The PDK used here is ASAP7 with modified .lib files: the timing, capacitance and power values were changed, while the .lef, .gds and wire RC files are unchanged. All results below are for the modified .lib, and differ from what the original PDK gives.

`src/rtl/counter_10bit.sv`:
```
// counter_10bit: free-running binary up-counter with a synchronous parallel load.
// The count wraps modulo 2^WIDTH with no flag and no stall. count_out is driven
// straight from the count register, so there is no combinational path from the inputs.
module counter_10bit #(
    parameter int               WIDTH       = 10,
    parameter logic [WIDTH-1:0] RESET_VALUE = '0
) (
    input  logic             clk,
    input  logic             rstn,
    input  logic             load,
    input  logic [WIDTH-1:0] load_count_value,
    output logic [WIDTH-1:0] count_out
);

    localparam logic [WIDTH-1:0] ONE = {{(WIDTH-1){1'b0}}, 1'b1};

    logic [WIDTH-1:0] count_reg;
    logic [WIDTH-1:0] count_next;

    // Next-state selection: a load overrides the increment on the same edge.
    // The increment is truncated to WIDTH bits, which gives the silent wrap.
    always_comb begin
        count_next = count_reg + ONE;
        if (load) begin
            count_next = load_count_value;
        end
    end

    // Count register: the asynchronous reset dominates both load and increment.
    always_ff @(posedge clk or negedge rstn) begin
        if (!rstn) begin
            count_reg <= RESET_VALUE;
        end else begin
            count_reg <= count_next;
        end
    end

    assign count_out = count_reg;

endmodule

```
`config.mk`:
```
export PLATFORM = asap7
export DESIGN_NAME = counter_10bit
export DESIGN_NICKNAME = d
export VERILOG_FILES = /design/src/rtl/counter_10bit.sv
export SDC_FILE = /design/constraint.sdc
export NUM_CORES = 1
export LEC_CHECK = 0
export BUFFER_PORTS_ARGS = -buffer_cell BUFx4_ASAP7_75t_R
export CAP_MARGIN = 20
export CORE_AREA = 1 1 5.1 5.3
export CORNER = TC
export CTS_BUF_LIST = BUFx4_ASAP7_75t_R BUFx8_ASAP7_75t_R
export DETAILED_ROUTE_END_ITERATION = 10
export DIE_AREA = 0 0 6.1 6.3
export PLACE_DENSITY = 0.82
export SETUP_SLACK_MARGIN = 20.0
export SYNTH_ARGS = -nofsm -noshare
export SYNTH_HDL_FRONTEND = slang
export SYNTH_SLANG_ARGS = --single-unit
export TC_NLDM_LIB_FILES = /design/modified/asap7sc7p5t_AO_RVT_TT_nldm_211120.lib /design/modified/asap7sc7p5t_INVBUF_RVT_TT_nldm_220122.lib /design/modified/asap7sc7p5t_OA_RVT_TT_nldm_211120.lib /design/modified/asap7sc7p5t_SIMPLE_RVT_TT_nldm_211120.lib /design/modified/asap7sc7p5t_SEQ_RVT_TT_nldm_220123.lib
```
`constraint.sdc`:
```
# times in ps, capacitances in fF
create_clock -name clk -period 460 [get_ports clk]
set_clock_uncertainty 10 [all_clocks]
set_input_delay 23 -clock clk [delete_from_list [all_inputs] [get_ports clk]]
set_output_delay 23 -clock clk [all_outputs]
set_load 5 [all_outputs]
```
`asap7_excerpts/config.mk`:
```
# From asap7/config.mk (excerpt)
# The design's config.mk overrides what is set with ?=.
export DONT_USE_CELLS          = *x1p*_ASAP7* *xp*_ASAP7*
export DONT_USE_CELLS          += SDF* ICG*
export IO_PLACER_H             ?= M4
export IO_PLACER_V             ?= M5
export MIN_ROUTING_LAYER       ?= M2
export MIN_CLK_ROUTING_LAYER   ?= M4
export MAX_ROUTING_LAYER       ?= M7
```
`asap7_excerpts/tech.lef`:
```
# From asap7/lef/asap7_tech_1x_201209.lef (excerpt)
LAYER M2
  TYPE ROUTING ;
  DIRECTION HORIZONTAL ;
  WIDTH 0.018 ;
  PITCH 0.045 0.036 ;
END M2
LAYER M3
  TYPE ROUTING ;
  DIRECTION VERTICAL ;
  PITCH 0.036 ;
  WIDTH 0.018 ;
END M3
LAYER M4
  TYPE ROUTING ;
  DIRECTION HORIZONTAL ;
  PITCH 0.048 ;
  WIDTH 0.024 ;
END M4
LAYER M5
  TYPE ROUTING ;
  DIRECTION VERTICAL ;
  PITCH 0.048 ;
  WIDTH 0.024 ;
END M5
LAYER M6
  TYPE ROUTING ;
  DIRECTION HORIZONTAL ;
  PITCH 0.064 ;
  WIDTH 0.032 ;
END M6
LAYER M7
  TYPE ROUTING ;
  DIRECTION VERTICAL ;
  PITCH 0.064 ;
  WIDTH 0.032 ;
  TYPE ROUTING ;
  DIRECTION VERTICAL ;
END M7
# From asap7/lef/asap7sc7p5t_28_R_1x_220121a.lef (excerpt)
SITE asap7sc7p5t
  CLASS CORE ;
  SIZE 0.054 BY 0.270 ;
END asap7sc7p5t
```
`asap7_excerpts/setRC.tcl`:
```
# From asap7/setRC.tcl (excerpt)
# kohm/um and fF/um, for estimates until the routed wires are extracted.
set_layer_rc -layer M2 -resistance 4.62311E-02 -capacitance 1.84542E-01
set_layer_rc -layer M3 -resistance 3.63251E-02 -capacitance 1.53955E-01
set_layer_rc -layer M4 -resistance 2.03083E-02 -capacitance 1.89434E-01
set_layer_rc -layer M5 -resistance 1.93005E-02 -capacitance 1.71593E-01
set_layer_rc -layer M6 -resistance 1.18619E-02 -capacitance 1.76146E-01
set_layer_rc -layer M7 -resistance 1.25311E-02 -capacitance 1.47030E-01
set_wire_rc -signal -resistance 3.23151E-02 -capacitance 1.73323E-01
set_wire_rc -clock -resistance 5.13971E-02 -capacitance 1.44549E-01
```
`asap7_excerpts/modified/cells.lib`:
```
/* modified .lib (not the original values) */
/* An excerpt, not the whole library; the values are the modified ones that the flow read. It holds,
   for a selection of cell families, the type with the most instances after synthesis (run 1). It
   also covers part of the worst setup path after layout (run 1). Delay tables are given for some
   arcs of that path, cut to the rows and columns near its slews and loads. Further tables are
   examples, with their first few index points only. Units and nominal conditions, the same in each
   file, are given once. Everything else is left out. */
/* /design/modified/asap7sc7p5t_AO_RVT_TT_nldm_211120.lib (modified) */
library (asap7sc7p5t_AO_RVT_TT_nldm_211120) {
  delay_model : table_lookup;
  capacitive_load_unit (1,ff);
  leakage_power_unit : "1pW";
  time_unit : "1ps";
  voltage_unit : "1V";
  nom_voltage : 0.7;
  lu_table_template (delay_template_7x7_x1) {
    variable_1 : input_net_transition;
    variable_2 : total_output_net_capacitance;
  }
  power_lut_template (power_template_7x7_x1) {
    variable_1 : input_transition_time;
    variable_2 : total_output_net_capacitance;
  }
  cell (AO21x1_ASAP7_75t_R) {
    area : 0.08748;
    leakage_power () {
      value : 106.773;
    }
    pin (Y) {
      direction : output;
      function : "(A1 * A2) + (B)";
      max_capacitance : 46.08;
      timing () {
        related_pin : "A1";
        timing_sense : positive_unate;
        timing_type : combinational;
        cell_rise (delay_template_7x7_x1) {
          index_1 ("5, 10, 20");
          index_2 ("0.72, 1.44");
          values ( \
            "9.92881, 11.8776", \
            "10.5886, 12.5364", \
            "11.8004, 13.7503" \
          );
        }
      }
      internal_power () {
        related_pin : "B";
        when : "(!A1 * !A2)";
        rise_power (power_template_7x7_x1) {
          index_1 ("5, 10");
          index_2 ("0.72, 1.44, 2.88");
          values ( \
            "0.169801, 0.176612, 0.182188", \
            "0.162812, 0.169238, 0.175019" \
          );
        }
      }
    }
    pin (A1) {
      direction : input;
      capacitance : 0.478181;
    }
    pin (A2) {
      direction : input;
      capacitance : 0.490217;
    }
    pin (B) {
      direction : input;
      capacitance : 0.490834;
    }
  }
}
/* /design/modified/asap7sc7p5t_INVBUF_RVT_TT_nldm_220122.lib (modified) */
library (asap7sc7p5t_INVBUF_RVT_TT_nldm_211120) {
  lu_table_template (delay_template_7x7_x1) {
    variable_1 : input_net_transition;
    variable_2 : total_output_net_capacitance;
  }
  power_lut_template (power_template_7x7_x1) {
    variable_1 : input_transition_time;
    variable_2 : total_output_net_capacitance;
  }
  cell (BUFx4_ASAP7_75t_R) {
    area : 0.10206;
    pin (Y) {
      direction : output;
      function : "A";
      max_capacitance : 184.32;
      timing () {
        related_pin : "A";
        timing_sense : positive_unate;
        timing_type : combinational;
        cell_rise (delay_template_7x7_x1) {
          index_1 ("5, 10, 20");
          index_2 ("2.88, 5.76");
          values ( \
            "21.858, 25.3768", \
            "23.3761, 27.0495", \
            "26.6589, 30.1626" \
          );
        }
      }
    }
    pin (A) {
      direction : input;
      capacitance : 0.533363;
    }
  }
  cell (BUFx6f_ASAP7_75t_R) {
    area : 0.1458;
    leakage_power () {
      value : 401.087;
    }
    pin (Y) {
      direction : output;
      function : "A";
      max_capacitance : 184.32;
    }
    pin (A) {
      direction : input;
      capacitance : 1.19084;
    }
  }
  cell (INVx1_ASAP7_75t_R) {
    area : 0.04374;
    leakage_power () {
      value : 39.9039;
    }
    pin (Y) {
      direction : output;
      function : "!A";
      max_capacitance : 46.08;
      timing () {
        related_pin : "A";
        timing_sense : negative_unate;
        timing_type : combinational;
        cell_rise (delay_template_7x7_x1) {
          index_1 ("20, 40");
          index_2 ("0.72, 1.44");
          values ( \
            "7.88338, 10.3826", \
            "10.6691, 14.075" \
          );
        }
      }
      internal_power () {
        related_pin : "A";
        rise_power (power_template_7x7_x1) {
          index_1 ("5, 10");
          index_2 ("0.72, 1.44, 2.88");
          values ( \
            "0.216405, 0.222067, 0.225893", \
            "0.206902, 0.212244, 0.213879" \
          );
        }
      }
    }
    pin (A) {
      direction : input;
      capacitance : 0.731515;
    }
  }
}
/* /design/modified/asap7sc7p5t_OA_RVT_TT_nldm_211120.lib (modified) */
library (asap7sc7p5t_OA_RVT_TT_nldm_211120) {
  lu_table_template (delay_template_7x7_x1) {
    variable_1 : input_net_transition;
    variable_2 : total_output_net_capacitance;
  }
  cell (OAI21x1_ASAP7_75t_R) {
    area : 0.11664;
    leakage_power () {
      value : 183.511;
    }
    pin (Y) {
      direction : output;
      function : "(!A1 * !A2) + (!B)";
      max_capacitance : 46.08;
      timing () {
        related_pin : "A1";
        timing_sense : negative_unate;
        timing_type : combinational;
        cell_rise (delay_template_7x7_x1) {
          index_1 ("5, 10, 20");
          index_2 ("0.72, 1.44, 2.88");
          values ( \
            "6.09564, 7.77703, 11.1139", \
            "6.99067, 8.68893, 12.0469", \
            "8.84717, 10.6336, 14.0032" \
          );
        }
      }
    }
    pin (A1) {
      direction : input;
      capacitance : 1.02341;
    }
    pin (A2) {
      direction : input;
      capacitance : 0.876297;
    }
    pin (B) {
      direction : input;
      capacitance : 1.15063;
    }
  }
}
/* /design/modified/asap7sc7p5t_SIMPLE_RVT_TT_nldm_211120.lib (modified) */
library (asap7sc7p5t_SIMPLE_RVT_TT_nldm_211120) {
  lu_table_template (delay_template_7x7_x1) {
    variable_1 : input_net_transition;
    variable_2 : total_output_net_capacitance;
  }
  cell (AND2x2_ASAP7_75t_R) {
    area : 0.08748;
    leakage_power () {
      value : 179.743;
    }
    pin (Y) {
      direction : output;
      function : "(A * B)";
      max_capacitance : 92.16;
      timing () {
        related_pin : "A";
        timing_sense : positive_unate;
        timing_type : combinational;
        cell_rise (delay_template_7x7_x1) {
          index_1 ("5, 10");
          index_2 ("1.44, 2.88");
          values ( \
            "17.6594, 20.9158", \
            "18.7602, 22.0068" \
          );
        }
      }
    }
    pin (A) {
      direction : input;
      capacitance : 0.579991;
    }
    pin (B) {
      direction : input;
      capacitance : 0.631586;
    }
  }
  cell (NAND2x1_ASAP7_75t_R) {
    area : 0.08748;
    leakage_power () {
      value : 79.3749;
    }
    pin (Y) {
      direction : output;
      function : "(!A) + (!B)";
      max_capacitance : 46.08;
      timing () {
        related_pin : "A";
        timing_sense : negative_unate;
        timing_type : combinational;
        cell_rise (delay_template_7x7_x1) {
          index_1 ("5, 10, 20");
          index_2 ("0.72, 1.44, 2.88");
          values ( \
            "8.50922, 10.9399, 15.6807", \
            "9.91585, 12.4263, 17.1513", \
            "12.9156, 15.3787, 20.1622" \
          );
        }
      }
    }
    pin (A) {
      direction : input;
      capacitance : 0.950576;
    }
    pin (B) {
      direction : input;
      capacitance : 0.950718;
    }
  }
  cell (OR3x1_ASAP7_75t_R) {
    area : 0.08748;
    leakage_power () {
      value : 108.665;
    }
    pin (Y) {
      direction : output;
      function : "(A) + (B) + (C)";
      max_capacitance : 46.08;
      timing () {
        related_pin : "A";
        timing_sense : positive_unate;
        timing_type : combinational;
        cell_rise (delay_template_7x7_x1) {
          index_1 ("5, 10");
          index_2 ("0.72, 1.44, 2.88");
          values ( \
            "7.71673, 9.4917, 12.8648", \
            "8.68863, 10.4602, 13.8387" \
          );
        }
      }
    }
    pin (A) {
      direction : input;
      capacitance : 0.502783;
    }
    pin (B) {
      direction : input;
      capacitance : 0.470103;
    }
    pin (C) {
      direction : input;
      capacitance : 0.470346;
    }
  }
  cell (TIEHIx1_ASAP7_75t_R) {
    area : 0.04374;
    leakage_power () {
      value : 1.08727;
    }
    pin (H) {
      direction : output;
      function : "1";
    }
  }
  cell (XNOR2x1_ASAP7_75t_R) {
    area : 0.17496;
    leakage_power () {
      value : 253.259;
    }
    pin (Y) {
      direction : output;
      function : "(A * B) + (!A * !B)";
      max_capacitance : 46.08;
      timing () {
        related_pin : "A";
        timing_sense : positive_unate;
        timing_type : combinational;
        when : "B";
        cell_rise (delay_template_7x7_x1) {
          index_1 ("5, 10");
          index_2 ("0.72, 1.44");
          values ( \
            "18.6791, 20.7848", \
            "20.0702, 22.0833" \
          );
        }
      }
    }
    pin (A) {
      direction : input;
      capacitance : 1.53476;
    }
    pin (B) {
      direction : input;
      capacitance : 1.53151;
    }
  }
}
/* /design/modified/asap7sc7p5t_SEQ_RVT_TT_nldm_220123.lib (modified) */
library (asap7sc7p5t_SEQ_RVT_TT_nldm_220123) {
  lu_table_template (delay_template_7x7) {
    variable_1 : input_net_transition;
    variable_2 : total_output_net_capacitance;
  }
  power_lut_template (passive_power_template_7x1) {
    variable_1 : input_transition_time;
  }
  cell (DFFASRHQNx1_ASAP7_75t_R) {
    area : 0.37908;
    leakage_power () {
      value : 372.236;
    }
    pin (QN) {
      direction : output;
      function : "IQN";
      max_capacitance : 46.08;
      timing () {
        related_pin : "CLK";
        timing_sense : non_unate;
        timing_type : rising_edge;
        cell_fall (delay_template_7x7) {
          index_1 ("10, 20, 40");
          index_2 ("1.44, 2.88, 5.76");
          values ( \
            "37.1119, 42.7461, 51.0722", \
            "39.1945, 44.8298, 53.1574", \
            "42.7068, 48.3438, 56.6738" \
          );
        }
      }
    }
    pin (CLK) {
      direction : input;
      capacitance : 0.402722;
      internal_power () {
        when : "(!D * !RESETN * !SETN * !QN)";
        rise_power (passive_power_template_7x1) {
          index_1 ("5, 10, 20");
          values ( \
            "0.309736, 0.306365, 0.300704" \
          );
        }
      }
    }
    pin (D) {
      direction : input;
      capacitance : 0.488661;
    }
    pin (RESETN) {
      direction : input;
      capacitance : 0.643617;
    }
    pin (SETN) {
      direction : input;
      capacitance : 0.939122;
    }
    ff (IQN,IQNN) {
      clear : "!SETN";
      clocked_on : "CLK";
      next_state : "!D";
      preset : "!RESETN";
    }
  }
}
```
The following results are with the modified .lib, not the original.
# ---- Word level (Yosys, flattened, before mapping)
# Index checks and enable logic that the tools add are counted.
dict set report word_totals {
  out_inout_bits 10
  regBits 10
  word_cells 3
  input_bits 13
}
dict set report classes {
  mux 1
  add_sub_neg 1
}
# operator count
set op_table {}
lappend op_table {{adder 10 x 1 -> 10 bit (second input constant)} 1}
lappend op_table {{two-way mux 10 bit} 1}

# ---- Depth between registers and ports, before layout
# Gate-level depths: netlist (run 1).
dict set report depth {
  depth_word 2
  ltp_mapped 5
  mapped_depth_nobuf 4
}

# ---- Worst setup path after synthesis (run 1)
# No wires, ideal clock.
dict set report synth_timing {
  path_kind {register to register}
  start {register count_reg[3], in the netlist count_out[3]}
  end {register count_reg[7], in the netlist count_out[7]}
  path_slack_ps 305.5
  n_path_buf 1
  arrival_time_ps 139.9
  period_less_slack_ps 154.5
  setup_ps 4.6
  path_stages_with_launch 6
  t_required_ps 445.4
  cell_sequence {DFFASRHQNx1 OR5x1 BUFx6f OR3x1 XNOR2x1 AO21x2}
}
dict set report synth_between {
  elab_chain_len 2
}
# item line
set synth_lines {}
lappend synth_lines {{start, declared} 17} ;# logic [WIDTH-1:0] count_reg;
lappend synth_lines {{start signal, assigned} 34} ;# count_reg <= count_next;
lappend synth_lines {{adder 10 x 1 -> 10 bit} 23} ;# count_next = count_reg + ONE;
lappend synth_lines {{two-way mux 10 bit} 24} ;# if (load) begin
lappend synth_lines {{net count_next[7]} 18} ;# logic [WIDTH-1:0] count_next;
# The timed path passes the listed nets, and every way through them passes these cells.

# ---- Worst setup path after layout (run 1)
dict set report layout_timing {
  start {register count_reg[0], in the netlist count_out[0]}
  end {output port count_out[0]}
}
# item line
set layout_lines {}
lappend layout_lines {{end, declared} 12} ;# output logic [WIDTH-1:0] count_out
# No word-level cell between the ends.

# ---- Use of the excerpt's cells after synthesis (run 1)
# cell_type count area_um2
set synth_cell_usage {}
lappend synth_cell_usage {INVx1 11 0.481}
lappend synth_cell_usage {DFFASRHQNx1 10 3.791}
lappend synth_cell_usage {AO21x1 9 0.787}
lappend synth_cell_usage {AND2x2 5 0.437}
lappend synth_cell_usage {OR3x1 4 0.350}
lappend synth_cell_usage {XNOR2x1 2 0.350}
lappend synth_cell_usage {OAI21x1 2 0.233}
lappend synth_cell_usage {NAND2x1 2 0.175}
lappend synth_cell_usage {BUFx6f 1 0.146}
lappend synth_cell_usage {TIEHIx1 1 0.044}
lappend synth_cell_usage {{types not in the excerpt (7)} 12 1.254}
lappend synth_cell_usage {total 59 8.048}

# ---- Slew, load and delay along the final worst setup path (run 1)
# With extracted wires. A load is pins plus wire; the timer also models wire resistance, so a delay can differ from the table's value at that load.
dict set report layout_path_start {
  path_kind {register to output}
  launch_clk_at_ps 42.9
}
# cell_type pins edge_in_out input_wire_delay_ps in_slew_ps load_fF cell_delay_ps t_out_ps
set layout_path_arcs {}
lappend layout_path_arcs {DFFASRHQNx1 {CLK -> QN} {rise -> fall} 0.0 13.1 4.12 46.8 89.7}
lappend layout_path_arcs {INVx1 {A -> Y} {fall -> rise} 0.2 29.8 1.15 10.9 100.9}
lappend layout_path_arcs {BUFx4 {A -> Y} {rise -> rise} 0.1 12.4 5.22 26.8 127.8}
dict set report layout_path_end {
  arrival_time_ps 128.4
  t_required_ps 427.0
  path_slack_ps 298.6
}

The following results are with the modified .lib, not the original.
==> metrics.txt, run 1 <==
# TYPE chip_impl_metric gauge
chip_impl_info{name="status",value="finished, final reports clean"} 1
chip_impl_metric{name="clock-sinks",unit=""} 10
chip_impl_metric{name="finalCriticalPeriod",unit="ps"} 161.4
chip_impl_metric{name="finalHoldViolations",unit=""} 0
chip_impl_metric{name="seq_area_frac_synth",unit=""} 0.4710
chip_impl_metric{name="pin_count",unit=""} 23
chip_impl_metric{name="floorplan.die_area",unit="um2"} 38.43
chip_impl_info{name="end_kind",value="output port"} 1
chip_impl_metric{name="dp_hpwl",unit="um"} 121
chip_impl_metric{name="synthToLayoutAreaGrowth",unit="%"} 53.26
chip_impl_metric{name="clkSlewWorstSetupHoldPaths",unit="ps"} 13
chip_impl_info{name="dominantRegCellSynth",value="DFFASRHQNx1_ASAP7_75t_R"} 1
chip_impl_info{name="clock_tree.root_cell",value="BUFx4_ASAP7_75t_R"} 1
chip_impl_metric{name="yosys_warnings",unit=""} 1
chip_impl_metric{name="finalHoldWorstSlack",unit="ps"} 1.011
chip_impl_metric{name="io_buffers",unit=""} 22
chip_impl_metric{name="place.detailed.instances",unit=""} 118
chip_impl_metric{name="post_syn_area",unit="um2"} 8.048
chip_impl_info{name="synth_top_area_cell",value="DFFASRHQNx1_ASAP7_75t_R"} 1
chip_impl_metric{name="synth_largest_type_area_fraction",unit=""} 0.4710
chip_impl_metric{name="place_congestion",unit=""} 0.4691
chip_impl_metric{name="depth_of_the_cts_h_tree",unit=""} 1
chip_impl_metric{name="die-width",unit="um"} 6.100
chip_impl_metric{name="route.antenna.remaining_nets",unit=""} 0
chip_impl_info{name="netlist_top_cells_area",value="DFFASRHQNx1_ASAP7_75t_R 47%, AO21x1_ASAP7_75t_R 9.8%, INVx1_ASAP7_75t_R 6.0%, AND2x2_ASAP7_75t_R 5.4%, AND3x1_ASAP7_75t_R 5.4%"} 1
chip_impl_metric{name="drt-total-wl",unit="um"} 153
chip_impl_metric{name="post_dp_cell_area",unit="um2"} 11.34
chip_impl_metric{name="gr-usage-all-layers",unit=""} 0.05698
chip_impl_metric{name="floorplan.rows",unit=""} 15
chip_impl_info{name="ys_top_cells_by_count",value="11 x INVx1_ASAP7_75t_R, 10 x DFFASRHQNx1_ASAP7_75t_R, 9 x AO21x1_ASAP7_75t_R, 5 x AND2x2_ASAP7_75t_R, 5 x AND3x1_ASAP7_75t_R"} 1
chip_impl_metric{name="drv_slew",unit=""} 0
chip_impl_metric{name="power_leakage",unit="nW"} 9.065
chip_impl_metric{name="total_power",unit="W"} 0.0001032
chip_impl_metric{name="n_antenna_cell",unit=""} 0
chip_impl_metric{name="tritonroute_pass_1_iters",unit=""} 3
chip_impl_metric{name="max_freq",unit="GHz"} 6.196
chip_impl_metric{name="vias_after_detailed_routing",unit=""} 632
chip_impl_info{name="setup_repair_after_global_routing_missed_its_margin",value="no"} 1
chip_impl_metric{name="clkLatencyLatePin",unit="ps"} 43
chip_impl_info{name="clock_tree_from_tritoncts",value="done"} 1
chip_impl_metric{name="powerDensity",unit="nW/um2"} 8370
chip_impl_metric{name="setup_viol",unit=""} 0
chip_impl_metric{name="largest_register_ffs",unit=""} 10
chip_impl_metric{name="layout_nets",unit=""} 113
chip_impl_metric{name="wl_per_cell",unit="um"} 1.186
chip_impl_metric{name="post_route_cells_drive_above_1_share",unit=""} 0.4242
chip_impl_metric{name="drt_drc_violations_left",unit=""} 0
chip_impl_metric{name="syn_area_cell",unit="um2"} 0.1364
chip_impl_info{name="yosys.cell_count.top_type",value="INVx1_ASAP7_75t_R"} 1
chip_impl_metric{name="async_flop_share",unit=""} 1.000
chip_impl_metric{name="core_area",unit="um2"} 16.40
chip_impl_metric{name="final_area",unit="um2"} 12.33
chip_impl_metric{name="drt_first_iter_violations",unit=""} 9
chip_impl_metric{name="route.detailed.vias_per_inst",unit=""} 4.899
chip_impl_metric{name="worst_slew_pin_slew",unit="ps"} 46.49
chip_impl_metric{name="worst-endpoint-arrival",unit="ps"} 128
chip_impl_metric{name="ys_ff_latch",unit=""} 10
chip_impl_metric{name="maxCapViolations",unit=""} 0
chip_impl_metric{name="grt_max_degree",unit=""} 12
chip_impl_metric{name="vdd_ir_drop_max",unit="V"} 0.002756
chip_impl_metric{name="die_h",unit="um"} 6.300
chip_impl_metric{name="overflow",unit=""} 0
chip_impl_metric{name="post-cts-setup-buffer-count",unit=""} 0
chip_impl_info{name="timing_worst_setup_path_type",value="reg -> out"} 1
chip_impl_metric{name="required",unit="ps"} 427
chip_impl_info{name="holdCritPathClass",value="in -> reg"} 1
chip_impl_metric{name="initial_core_utilization",unit=""} 0.4907
chip_impl_metric{name="timing.critical_path.fanout_max",unit=""} 6
chip_impl_metric{name="grt_first_pass_wirelength",unit="um"} 267
chip_impl_metric{name="final_min_period_over_clock_period",unit=""} 0.3509
chip_impl_metric{name="cts_buf_count",unit=""} 3
chip_impl_info{name="critPathLaunchType",value="flip-flop"} 1
chip_impl_metric{name="final-instance-count-excl-fill",unit=""} 129
chip_impl_metric{name="gate_count_after_technology_mapping",unit=""} 59
chip_impl_metric{name="setup_tns",unit="ps"} 0
chip_impl_metric{name="via_count_of_the_first_global_routing_pass",unit=""} 660
chip_impl_metric{name="timing.slew.headroom",unit=""} 0.8547
chip_impl_metric{name="post_synth_num_cell_types",unit=""} 17
chip_impl_metric{name="clockBufferDepth",unit=""} 2
[through the flow]
step	setup slack (ps)	util
4_1_cts	298.4	0.7520
2_1_floorplan	305.5	-
3_5_place_dp	307.2	0.6916
6_report	298.6	0.7520
5_1_grt	294.3	0.7520
3_3_place_gp	308.7	0.6916
[path summary, 6_finish.rpt]
check,from,endpoint,slack [ps],cells after the start
max in group asynchronous,rstn,count_out[2],419,3
worst max register to register,count_out[3],count_out[7],304,4
min in group asynchronous,rstn,count_out[9],11,3
worst min register to register,count_out[0],count_out[0],39,1
worst min-delay path,load,count_out[8],1,2
worst max-delay path,count_out[0],count_out[0],299,2
[cell usage in the layout (no fill, tap or decap), drive strengths merged]
master,instances
AND3,5
XNOR2,3
DFFASRHQN,10
OR5,1
OR4,1
TIEHI,10
BUF,33
AND2,5
NAND2,2
INV,11
OR3,4
AO21,11
OAI21,2
XOR2,1
[worst max-delay path, cell delays in order, from the launching register on]
cell,delay [ps]
DFFASRHQNx1_ASAP7_75t_R,47
INVx1_ASAP7_75t_R,11
BUFx4_ASAP7_75t_R,27
[final cells by class]
| class | instances | area, um2 |
|---|---|---|
| fill | 84 | 4.068 |
| tie | 10 | 0.4374 |
| clock buffer | 4 | 0.4811 |
| tap | 30 | 0.8748 |
| inverter | 11 | 0.4811 |
| multi-input combinational | 35 | 3.514 |
| sequential | 10 | 3.791 |
| timing repair buffer | 29 | 2.756 |
[power by group]
group | switching (W) | internal [W]
Sequential | 0.00000303 | 0.0000276
Clock | 0.00000843 | 0.0000316
Combinational | 0.0000118 | 0.0000209
[cells by family after synthesis]
kind of cell    after synthesis  synth area share
flops                        10            0.4710
simple gates                 18            0.2011
xor+xnor                      4           0.08333
buf+inv                      13           0.08696
other cells                   1          0.005435
compound gates               13            0.1522
[per-layer routing]
layer	track usage	wire (um)
M2	0.1120	46
M3	0.1009	75
M4	0.02294	17
M5	0.04788	13
M6	0	0
M7	0	0
[timing repair]
action,4_1_cts,5_1_grt
hold buffers,7,0
hold endpoints to repair,15,0
gates resized for setup,0,0
No activity file was read; power rests on OpenSTA's default activity.
==> inputs of run 2 (changes only) <==
Settings changed: ABC_AREA set to 1, CORE_AREA 1 1 5.1 5.3 to not set, CORE_MARGIN set to 1, CORE_UTILIZATION set to 52, DIE_AREA 0 0 6.1 6.3 to not set, PLACE_DENSITY 0.82 to 0.85.
Clock period 460 ps to 170 ps, I/O delays scaled along.
The following results are with the modified .lib, not the original.
==> run 2 against run 1 <==
Effect of this change: critical path type is now reg -> reg; sequential share of layout area fell by 6.4 points; sequential power grew to 2.7 times the previous value; critical path depth increased by 3; clock-buffer cell count shrank 1; largest cell class is now buffers; combinational power rose to 3.7 times the previous value.
==> metrics.txt, run 2 <==
# TYPE chip_impl_metric gauge
chip_impl_metric{name="async_flop_share",unit=""} 1.000
chip_impl_info{name="critical_path.cell_chain",value="OR2x6 > OR3x2 > AND2x4 > OAI22x1 > BUFx3"} 1
chip_impl_metric{name="switching_power",unit="W"} 0.00007283
chip_impl_info{name="final_common_cell",value="BUFx2_ASAP7_75t_R"} 1
chip_impl_metric{name="floorplan.rows",unit=""} 15
chip_impl_metric{name="vias_after_detailed_routing",unit=""} 929
chip_impl_metric{name="floorplan.die_area",unit="um2"} 38.39
chip_impl_metric{name="clockBufferDepth",unit=""} 2
chip_impl_metric{name="route.detailed.vias_per_inst",unit=""} 5.497
chip_impl_info{name="timing_worst_setup_path_type",value="reg -> reg"} 1
chip_impl_info{name="clock_tree.root_cell",value="BUFx4_ASAP7_75t_R"} 1
chip_impl_info{name="netlist_top_cells_area",value="DFFASRHQNx1_ASAP7_75t_R 41%, INVx1_ASAP7_75t_R 7.6%, AO21x1_ASAP7_75t_R 6.7%, OAI22x1_ASAP7_75t_R 6.4%, OAI21x1_ASAP7_75t_R 5.1%"} 1
chip_impl_metric{name="clkLatencyLatePin",unit="ps"} 43
chip_impl_metric{name="power_frac_seq",unit=""} 0.293
chip_impl_metric{name="timing.critical_path.buf_inv",unit=""} 1
chip_impl_metric{name="finalHoldWorstSlack",unit="ps"} 3.430
chip_impl_metric{name="drt_first_iter_violations",unit=""} 25
chip_impl_metric{name="max_freq",unit="GHz"} 6.721
chip_impl_metric{name="overflow",unit=""} 0
chip_impl_metric{name="powerDensity",unit="nW/um2"} 17830
chip_impl_metric{name="clock-sinks",unit=""} 10
chip_impl_metric{name="place_congestion",unit=""} 0.4894
chip_impl_info{name="critPathLaunchType",value="flip-flop"} 1
chip_impl_metric{name="grt_max_degree",unit=""} 12
chip_impl_metric{name="tritonroute_pass_1_iters",unit=""} 4
chip_impl_info{name="critical_path.reg2reg.startpoint",value="count_out[1]"} 1
chip_impl_metric{name="setup_viol",unit=""} 0
chip_impl_metric{name="post_route_cells_drive_above_1_share",unit=""} 0.5468
chip_impl_metric{name="depth_of_the_cts_h_tree",unit=""} 1
chip_impl_info{name="yosys.cell_count.top_type",value="INVx1_ASAP7_75t_R"} 1
chip_impl_metric{name="synthToLayoutAreaGrowth",unit="%"} 70.23
chip_impl_metric{name="p_int",unit="W"} 0.0002051
chip_impl_metric{name="timing.critical_path.slowest_cell_delay",unit="ps"} 42
chip_impl_metric{name="post-route-util",unit=""} 0.9255
chip_impl_info{name="synth_top_area_cell",value="DFFASRHQNx1_ASAP7_75t_R"} 1
chip_impl_metric{name="dp_hpwl",unit="um"} 137
chip_impl_metric{name="die-width",unit="um"} 6.196
chip_impl_metric{name="gr-usage-all-layers",unit=""} 0.09579
chip_impl_metric{name="required",unit="ps"} 192
chip_impl_info{name="crit_start",value="count_out[1]"} 1
chip_impl_metric{name="seq_area_frac_synth",unit=""} 0.4140
chip_impl_metric{name="die_h",unit="um"} 6.196
chip_impl_info{name="setup_repair_after_global_routing_missed_its_margin",value="yes"} 1
chip_impl_metric{name="pin_count",unit=""} 23
chip_impl_metric{name="core_area",unit="um2"} 16.84
chip_impl_info{name="ys_top_cells_by_count",value="16 x INVx1_ASAP7_75t_R, 10 x DFFASRHQNx1_ASAP7_75t_R, 7 x AO21x1_ASAP7_75t_R, 5 x OR2x2_ASAP7_75t_R"} 1
chip_impl_metric{name="total_power",unit="W"} 0.0002779
chip_impl_metric{name="finalHoldViolations",unit=""} 0
chip_impl_metric{name="wl_per_cell",unit="um"} 1.574
chip_impl_info{name="min_from",value="load"} 1
chip_impl_metric{name="gate_count_after_technology_mapping",unit=""} 70
chip_impl_metric{name="clkPwrFrac",unit=""} 0.270
chip_impl_metric{name="post_synth_num_cell_types",unit=""} 21
chip_impl_metric{name="setup_tns",unit="ps"} 0
chip_impl_metric{name="routed-wl-m4",unit="um"} 34
chip_impl_metric{name="timing.critical_path.fanout_max",unit=""} 6
chip_impl_metric{name="worst_slew_pin_slew",unit="ps"} 41.00
chip_impl_metric{name="cts_buf_count",unit=""} 3
chip_impl_metric{name="clkSlewWorstSetupHoldPaths",unit="ps"} 13
chip_impl_info{name="dominantRegCellSynth",value="DFFASRHQNx1_ASAP7_75t_R"} 1
chip_impl_metric{name="route.antenna.remaining_nets",unit=""} 0
chip_impl_metric{name="n_antenna_cell",unit=""} 0
chip_impl_info{name="layout_common_cells",value="32 x BUFx2_ASAP7_75t_R, 25 x BUFx4_ASAP7_75t_R, 16 x INVx1_ASAP7_75t_R"} 1
chip_impl_metric{name="post_syn_area",unit="um2"} 9.156
chip_impl_metric{name="m3_wirelength",unit="um"} 143
chip_impl_info{name="clock_tree_from_tritoncts",value="done"} 1
chip_impl_info{name="end_kind",value="flip-flop"} 1
chip_impl_info{name="holdCritPathClass",value="in -> reg"} 1
chip_impl_metric{name="synth_largest_type_area_fraction",unit=""} 0.4140
chip_impl_metric{name="drv_slew",unit=""} 0
chip_impl_metric{name="drt-total-wl",unit="um"} 266
chip_impl_metric{name="combinationalPowerShare",unit=""} 0.437
chip_impl_metric{name="maxCapViolations",unit=""} 0
chip_impl_metric{name="total_routed_wire_length_on_the_m2_layer",unit="um"} 77
chip_impl_metric{name="finalCriticalPeriod",unit="ps"} 148.8
chip_impl_metric{name="grt_first_pass_wirelength",unit="um"} 424
chip_impl_metric{name="drt_drc_violations_left",unit=""} 0
chip_impl_info{name="cp_top_family",value="simple AND/OR/NAND/NOR gates"} 1
chip_impl_metric{name="yosys_warnings",unit=""} 1
chip_impl_metric{name="initial_core_utilization",unit=""} 0.5437
chip_impl_metric{name="worst-endpoint-arrival",unit="ps"} 171
chip_impl_metric{name="syn_area_cell",unit="um2"} 0.1308
chip_impl_metric{name="vdd_ir_drop_max",unit="V"} 0.006082
chip_impl_metric{name="p_sw_frac",unit=""} 0.2620
chip_impl_metric{name="final_min_period_over_clock_period",unit=""} 0.8752
chip_impl_metric{name="via_count_of_the_first_global_routing_pass",unit=""} 943
chip_impl_metric{name="io_buffers",unit=""} 22
chip_impl_metric{name="largest_register_ffs",unit=""} 10
chip_impl_metric{name="timing.slew.headroom",unit=""} 0.8719
chip_impl_metric{name="ys_ff_latch",unit=""} 10
chip_impl_metric{name="power_leakage",unit="nW"} 11.96
chip_impl_info{name="status",value="finished, final reports clean"} 1
chip_impl_metric{name="layout_nets",unit=""} 154
chip_impl_metric{name="filler_cell_count",unit=""} 53
chip_impl_info{name="crit_path_top_delay_cell",value="DFFASRHQNx1_ASAP7_75t_R"} 1
[run 2: changes by cell type after synthesis, sizes merged, moves of 4 or more]
cell   delta
OR2       +6
AO21      -4
NOR2      +4
AND2      -4
OAI22     +4
AND3      -4
OA21      +4
INV       +6
[run 2: final timing paths]
kind                            cells after the start  slack [ps]           end
worst max register to register                      5          21  count_out[5]
worst min register to register                      4          46  count_out[9]
worst max-delay path                                5          21  count_out[5]
min in group asynchronous                           4          12  count_out[6]
max in group asynchronous                           4         128  count_out[8]
worst min-delay path                                4           3  count_out[7]
[run 2: worst min-delay path, cell delays in order]
cell and delay [ps]:
BUFx4_ASAP7_75t_R 25, AO21x1_ASAP7_75t_R 11, OAI22x1_ASAP7_75t_R 4, BUFx2_ASAP7_75t_R 15
[run 2: cell type report]
| type | instances | area (um2) | area share |
|---|---|---|---|
| timing repair buffer | 58 | 4.928 | 0.3162 |
| multi-input combinational | 41 | 4.491 | 0.2881 |
| sequential | 10 | 3.791 | 0.2432 |
| tap | 30 | 0.8748 | 0.05613 |
| inverter | 17 | 0.7582 | 0.04864 |
| tie | 10 | 0.4374 | 0.02806 |
| clock buffer | 3 | 0.3062 | 0.01964 |
[run 2: metrics by stage]
step,instances,area [um2],setup slack (ps)
floorplan,79,9.550,43.47
global placement,130,12.60,39.70
detailed placement,130,12.60,38.38
CTS,166,15.31,22.46
global route,169,15.59,19.11
finish,169,15.59,21.22
[run 2: logic make-up after synthesis]
kind of cell	Yosys count	synth area share
AO/OA/AOI/OAI	23	0.2930
AND/OR/NAND/NOR	18	0.1975
buffers and inverters	18	0.09076
flip-flops	10	0.4140
other	1	0.004777
[run 2: power groups by stage]
stage          registers, W   logic, W  clock network (W)
2_1_floorplan     0.0000815  0.0000548                  0
3_3_place_gp      0.0000822  0.0000890                  0
5_1_grt           0.0000818   0.000125          0.0000764
3_5_place_dp      0.0000824  0.0000898                  0
6_report          0.0000814   0.000122          0.0000750
4_1_cts           0.0000812   0.000114          0.0000740
[run 2: what timing repair did]
| item | CTS | global route |
|---|---|---|
| hold endpoints to repair | 20 | 0 |
| gates resized for setup | 0 | 1 |
| hold buffers | 33 | 0 |
| setup buffers | 0 | 3 |
| setup endpoints to repair | 0 | 1 |
[run 2: layer usage]
metal / GRT usage / share of wire / up-vias
M7: 0 / 0 / -
M6: 0 / 0 / 0
M5: 0.04562 / 0.041 / 0
M4: 0.03162 / 0.13 / 16
M3: 0.2150 / 0.54 / 84
M2: 0.1737 / 0.29 / 476
M1: - / - / 353
==> inputs of run 3 (changes only) <==
--- a/config.mk
+++ b/config.mk
@@ -6,13 +6,12 @@
 export NUM_CORES = 1
 export LEC_CHECK = 0
-export ABC_AREA = 1
 export BUFFER_PORTS_ARGS = -buffer_cell BUFx4_ASAP7_75t_R
 export CAP_MARGIN = 20
-export CORE_MARGIN = 1
-export CORE_UTILIZATION = 52
+export CORE_AREA = 1 1 5.1 5.3
 export CORNER = TC
 export CTS_BUF_LIST = BUFx4_ASAP7_75t_R BUFx8_ASAP7_75t_R
 export DETAILED_ROUTE_END_ITERATION = 10
-export PLACE_DENSITY = 0.85
+export DIE_AREA = 0 0 6.1 6.3
+export PLACE_DENSITY = 0.82
 export SETUP_SLACK_MARGIN = 20.0
 export SYNTH_ARGS = -nofsm -noshare
--- a/constraint.sdc
+++ b/constraint.sdc
@@ -4,3 +4,3 @@
 set_input_delay 8.5 -clock clk [delete_from_list [all_inputs] [get_ports clk]]
 set_output_delay 8.5 -clock clk [all_outputs]
-set_load 5 [all_outputs]
+set_load 2 [all_outputs]
The following results are with the modified .lib, not the original.
==> run 3 against run 2 <==
Effect of this change: via count fell by 22%; design area fell by 11%; global-route usage fell by 3.3 points; clock-buffer cell count rose by 1; cell count fell by 13%; sequential share of layout area rose by 3.1 points; non-clock buffer count fell by 11; die area rose by 0.10%; critical path type unchanged; largest cell class unchanged.
==> metrics.txt, run 3 (synthesis results as in run 1) <==
# TYPE chip_impl_metric gauge
chip_impl_metric{name="n_antenna_cell",unit=""} 0
chip_impl_metric{name="finalCriticalPeriod",unit="ps"} 149.9
chip_impl_metric{name="core_area",unit="um2"} 16.40
chip_impl_info{name="critPathLaunchType",value="flip-flop"} 1
chip_impl_info{name="r2r-end",value="count_out[7]"} 1
chip_impl_info{name="holdCritPathClass",value="in -> reg"} 1
chip_impl_info{name="timing_worst_setup_path_type",value="reg -> reg"} 1
chip_impl_metric{name="drt_drc_violations_left",unit=""} 0
chip_impl_metric{name="via_count_of_the_first_global_routing_pass",unit=""} 715
chip_impl_metric{name="largest_register_ffs",unit=""} 10
chip_impl_metric{name="clkLatencyLatePin",unit="ps"} 43
chip_impl_metric{name="final-instance-count-excl-fill",unit=""} 147
chip_impl_metric{name="worst-endpoint-arrival",unit="ps"} 180
chip_impl_info{name="clock_tree_from_tritoncts",value="done"} 1
chip_impl_metric{name="place_congestion",unit=""} 0.4739
chip_impl_metric{name="route.antenna.remaining_nets",unit=""} 0
chip_impl_metric{name="setup_ws_pre_cts",unit="ps"} 18.71
chip_impl_metric{name="timing.slew.headroom",unit=""} 0.8484
chip_impl_metric{name="multi_input_comb_area",unit="um2"} 3.514
chip_impl_metric{name="cts_buf_count",unit=""} 3
chip_impl_metric{name="final_min_period_over_clock_period",unit=""} 0.8815
chip_impl_metric{name="r2r_slack",unit="ps"} 20
chip_impl_metric{name="clockBufferDepth",unit=""} 2
chip_impl_metric{name="powerDensity",unit="nW/um2"} 20950
chip_impl_metric{name="drt-total-wl",unit="um"} 181
chip_impl_metric{name="post_dp_cell_area",unit="um2"} 11.52
chip_impl_info{name="crit_start",value="count_out[2]"} 1
chip_impl_metric{name="floorplan.rows",unit=""} 15
chip_impl_metric{name="timing.critical_path.fanout_max",unit=""} 6
chip_impl_metric{name="io_buffers",unit=""} 22
chip_impl_metric{name="dp_hpwl",unit="um"} 125.4
chip_impl_metric{name="die-width",unit="um"} 6.100
chip_impl_metric{name="floorplan.die_area",unit="um2"} 38.43
chip_impl_metric{name="initial_core_utilization",unit=""} 0.4907
chip_impl_metric{name="total_power",unit="W"} 0.0002892
chip_impl_metric{name="layout_nets",unit=""} 131
chip_impl_metric{name="p_int",unit="W"} 0.0002325
chip_impl_metric{name="clkSlewWorstSetupHoldPaths",unit="ps"} 13
chip_impl_metric{name="power_frac_seq",unit=""} 0.281
chip_impl_metric{name="maxCapViolations",unit=""} 0
chip_impl_metric{name="max_freq",unit="GHz"} 6.673
chip_impl_metric{name="final-seq-area",unit="um2"} 3.791
chip_impl_metric{name="vdd_ir_drop_max",unit="V"} 0.006742
chip_impl_metric{name="setup_tns",unit="ps"} 0
chip_impl_info{name="final_common_cell",value="BUFx4_ASAP7_75t_R"} 1
chip_impl_info{name="clock_tree.root_cell",value="BUFx4_ASAP7_75t_R"} 1
chip_impl_metric{name="synthToLayoutAreaGrowth",unit="%"} 71.56
chip_impl_metric{name="required",unit="ps"} 200
chip_impl_metric{name="combinationalPowerShare",unit=""} 0.348
chip_impl_metric{name="setup_viol",unit=""} 0
chip_impl_metric{name="p_sw_frac",unit=""} 0.1961
chip_impl_metric{name="clock-sinks",unit=""} 10
chip_impl_metric{name="depth_of_the_cts_h_tree",unit=""} 1
chip_impl_metric{name="final_area",unit="um2"} 13.81
chip_impl_metric{name="power_leakage",unit="nW"} 10.59
chip_impl_metric{name="place.detailed.instances",unit=""} 120
chip_impl_metric{name="wl_per_cell",unit="um"} 1.231
chip_impl_metric{name="drv_slew",unit=""} 0
chip_impl_metric{name="gr-usage-all-layers",unit=""} 0.06314
chip_impl_metric{name="vias_after_detailed_routing",unit=""} 723
chip_impl_info{name="end_kind",value="flip-flop"} 1
chip_impl_metric{name="worst_slack",unit="ps"} 20.15
chip_impl_metric{name="grt_max_degree",unit=""} 12
chip_impl_metric{name="switching_power",unit="W"} 0.00005672
chip_impl_metric{name="clkPwrFrac",unit=""} 0.371
chip_impl_metric{name="route.detailed.vias_per_inst",unit=""} 4.918
chip_impl_metric{name="finalHoldViolations",unit=""} 0
chip_impl_metric{name="die_h",unit="um"} 6.300
chip_impl_info{name="crit_path_end",value="count_out[7]"} 1
chip_impl_info{name="critical_path.reg2reg.startpoint",value="count_out[2]"} 1
chip_impl_metric{name="grt_first_pass_wirelength",unit="um"} 295
chip_impl_info{name="layout_common_cells",value="24 x BUFx4_ASAP7_75t_R, 20 x BUFx2_ASAP7_75t_R, 10 x INVx1_ASAP7_75t_R, 10 x DFFASRHQNx1_ASAP7_75t_R, 10 x TIEHIx1_ASAP7_75t_R"} 1
chip_impl_metric{name="overflow",unit=""} 0
chip_impl_metric{name="pin_count",unit=""} 23
chip_impl_info{name="status",value="finished, final reports clean"} 1
chip_impl_metric{name="filler_cell_count",unit=""} 87
chip_impl_metric{name="worst_r2r_path_depth",unit=""} 4
chip_impl_info{name="setup_repair_after_global_routing_missed_its_margin",value="yes"} 1
chip_impl_metric{name="post_route_cells_drive_above_1_share",unit=""} 0.5214
chip_impl_metric{name="worst_slew_pin_slew",unit="ps"} 48.52
chip_impl_metric{name="tritonroute_pass_1_iters",unit=""} 2
chip_impl_metric{name="drt_first_iter_violations",unit=""} 16
run 3: how the worst min path moves through the flow:
stage               start           end  slack, ps  cells past startpoint
finish               load  count_out[6]          3                      3
global route         load  count_out[6]          2                      3
CTS                  load  count_out[8]          1                      3
detailed placement   rstn  count_out[7]          8                      1
global placement     rstn  count_out[7]          8                      1
floorplan            rstn  count_out[0]        -15                      0
run 3: power by group through the flow:
stage	Combinational, W	Clock [W]	Sequential [W]
CTS	0.0000943	0.000108	0.0000812
global route	0.000104	0.000111	0.0000816
floorplan	0.0000410	0	0.0000830
detailed placement	0.0000808	0	0.0000823
global placement	0.0000802	0	0.0000820
finish	0.000101	0.000107	0.0000812
run 3: per-layer routing:
metal	up-vias	routed length (um)	GRT usage
M1	291	-	-
M2	360	55	0.1160
M3	55	86	0.1147
M4	17	23	0.02523
M5	0	16	0.05767
M6	0	0	0
M7	-	0	0
run 3: cell type report:
cell class,count,share of cell area
Tie cell,10,0.03168
Clock buffer,4,0.03485
Tap cell,30,0.06336
Inverter,11,0.03590
Multi-Input combinational cell,35,0.2545
Sequential cell,10,0.2746
Timing Repair Buffer,47,0.3052
run 3: metrics by stage:
stage / hold WS, ps / utilization
6_report: 2.595 / 0.8418
5_1_grt: 2.364 / 0.8418
4_1_cts: 1.338 / 0.8240
3_5_place_dp: 8.291 / 0.7022
3_3_place_gp: 8.224 / 0.7022
2_1_floorplan: -14.62 / -
run 3: repair_timing:
| item | CTS | global route |
|---|---|---|
| pin swaps | 2 | 1 |
| endpoints found under the hold margin | 20 | 0 |
| gates resized for setup | 1 | 2 |
| hold buffers | 20 | 0 |
| setup buffers | 0 | 3 |
| setup endpoints to repair | 3 | 4 |
run 3: critical path, stage by stage (launching register included):
cell	delay, ps
DFFASRHQNx1_ASAP7_75t_R	42
OR5x1_ASAP7_75t_R	37
OR3x1_ASAP7_75t_R	23
XNOR2x1_ASAP7_75t_R	20
AO21x2_ASAP7_75t_R	14
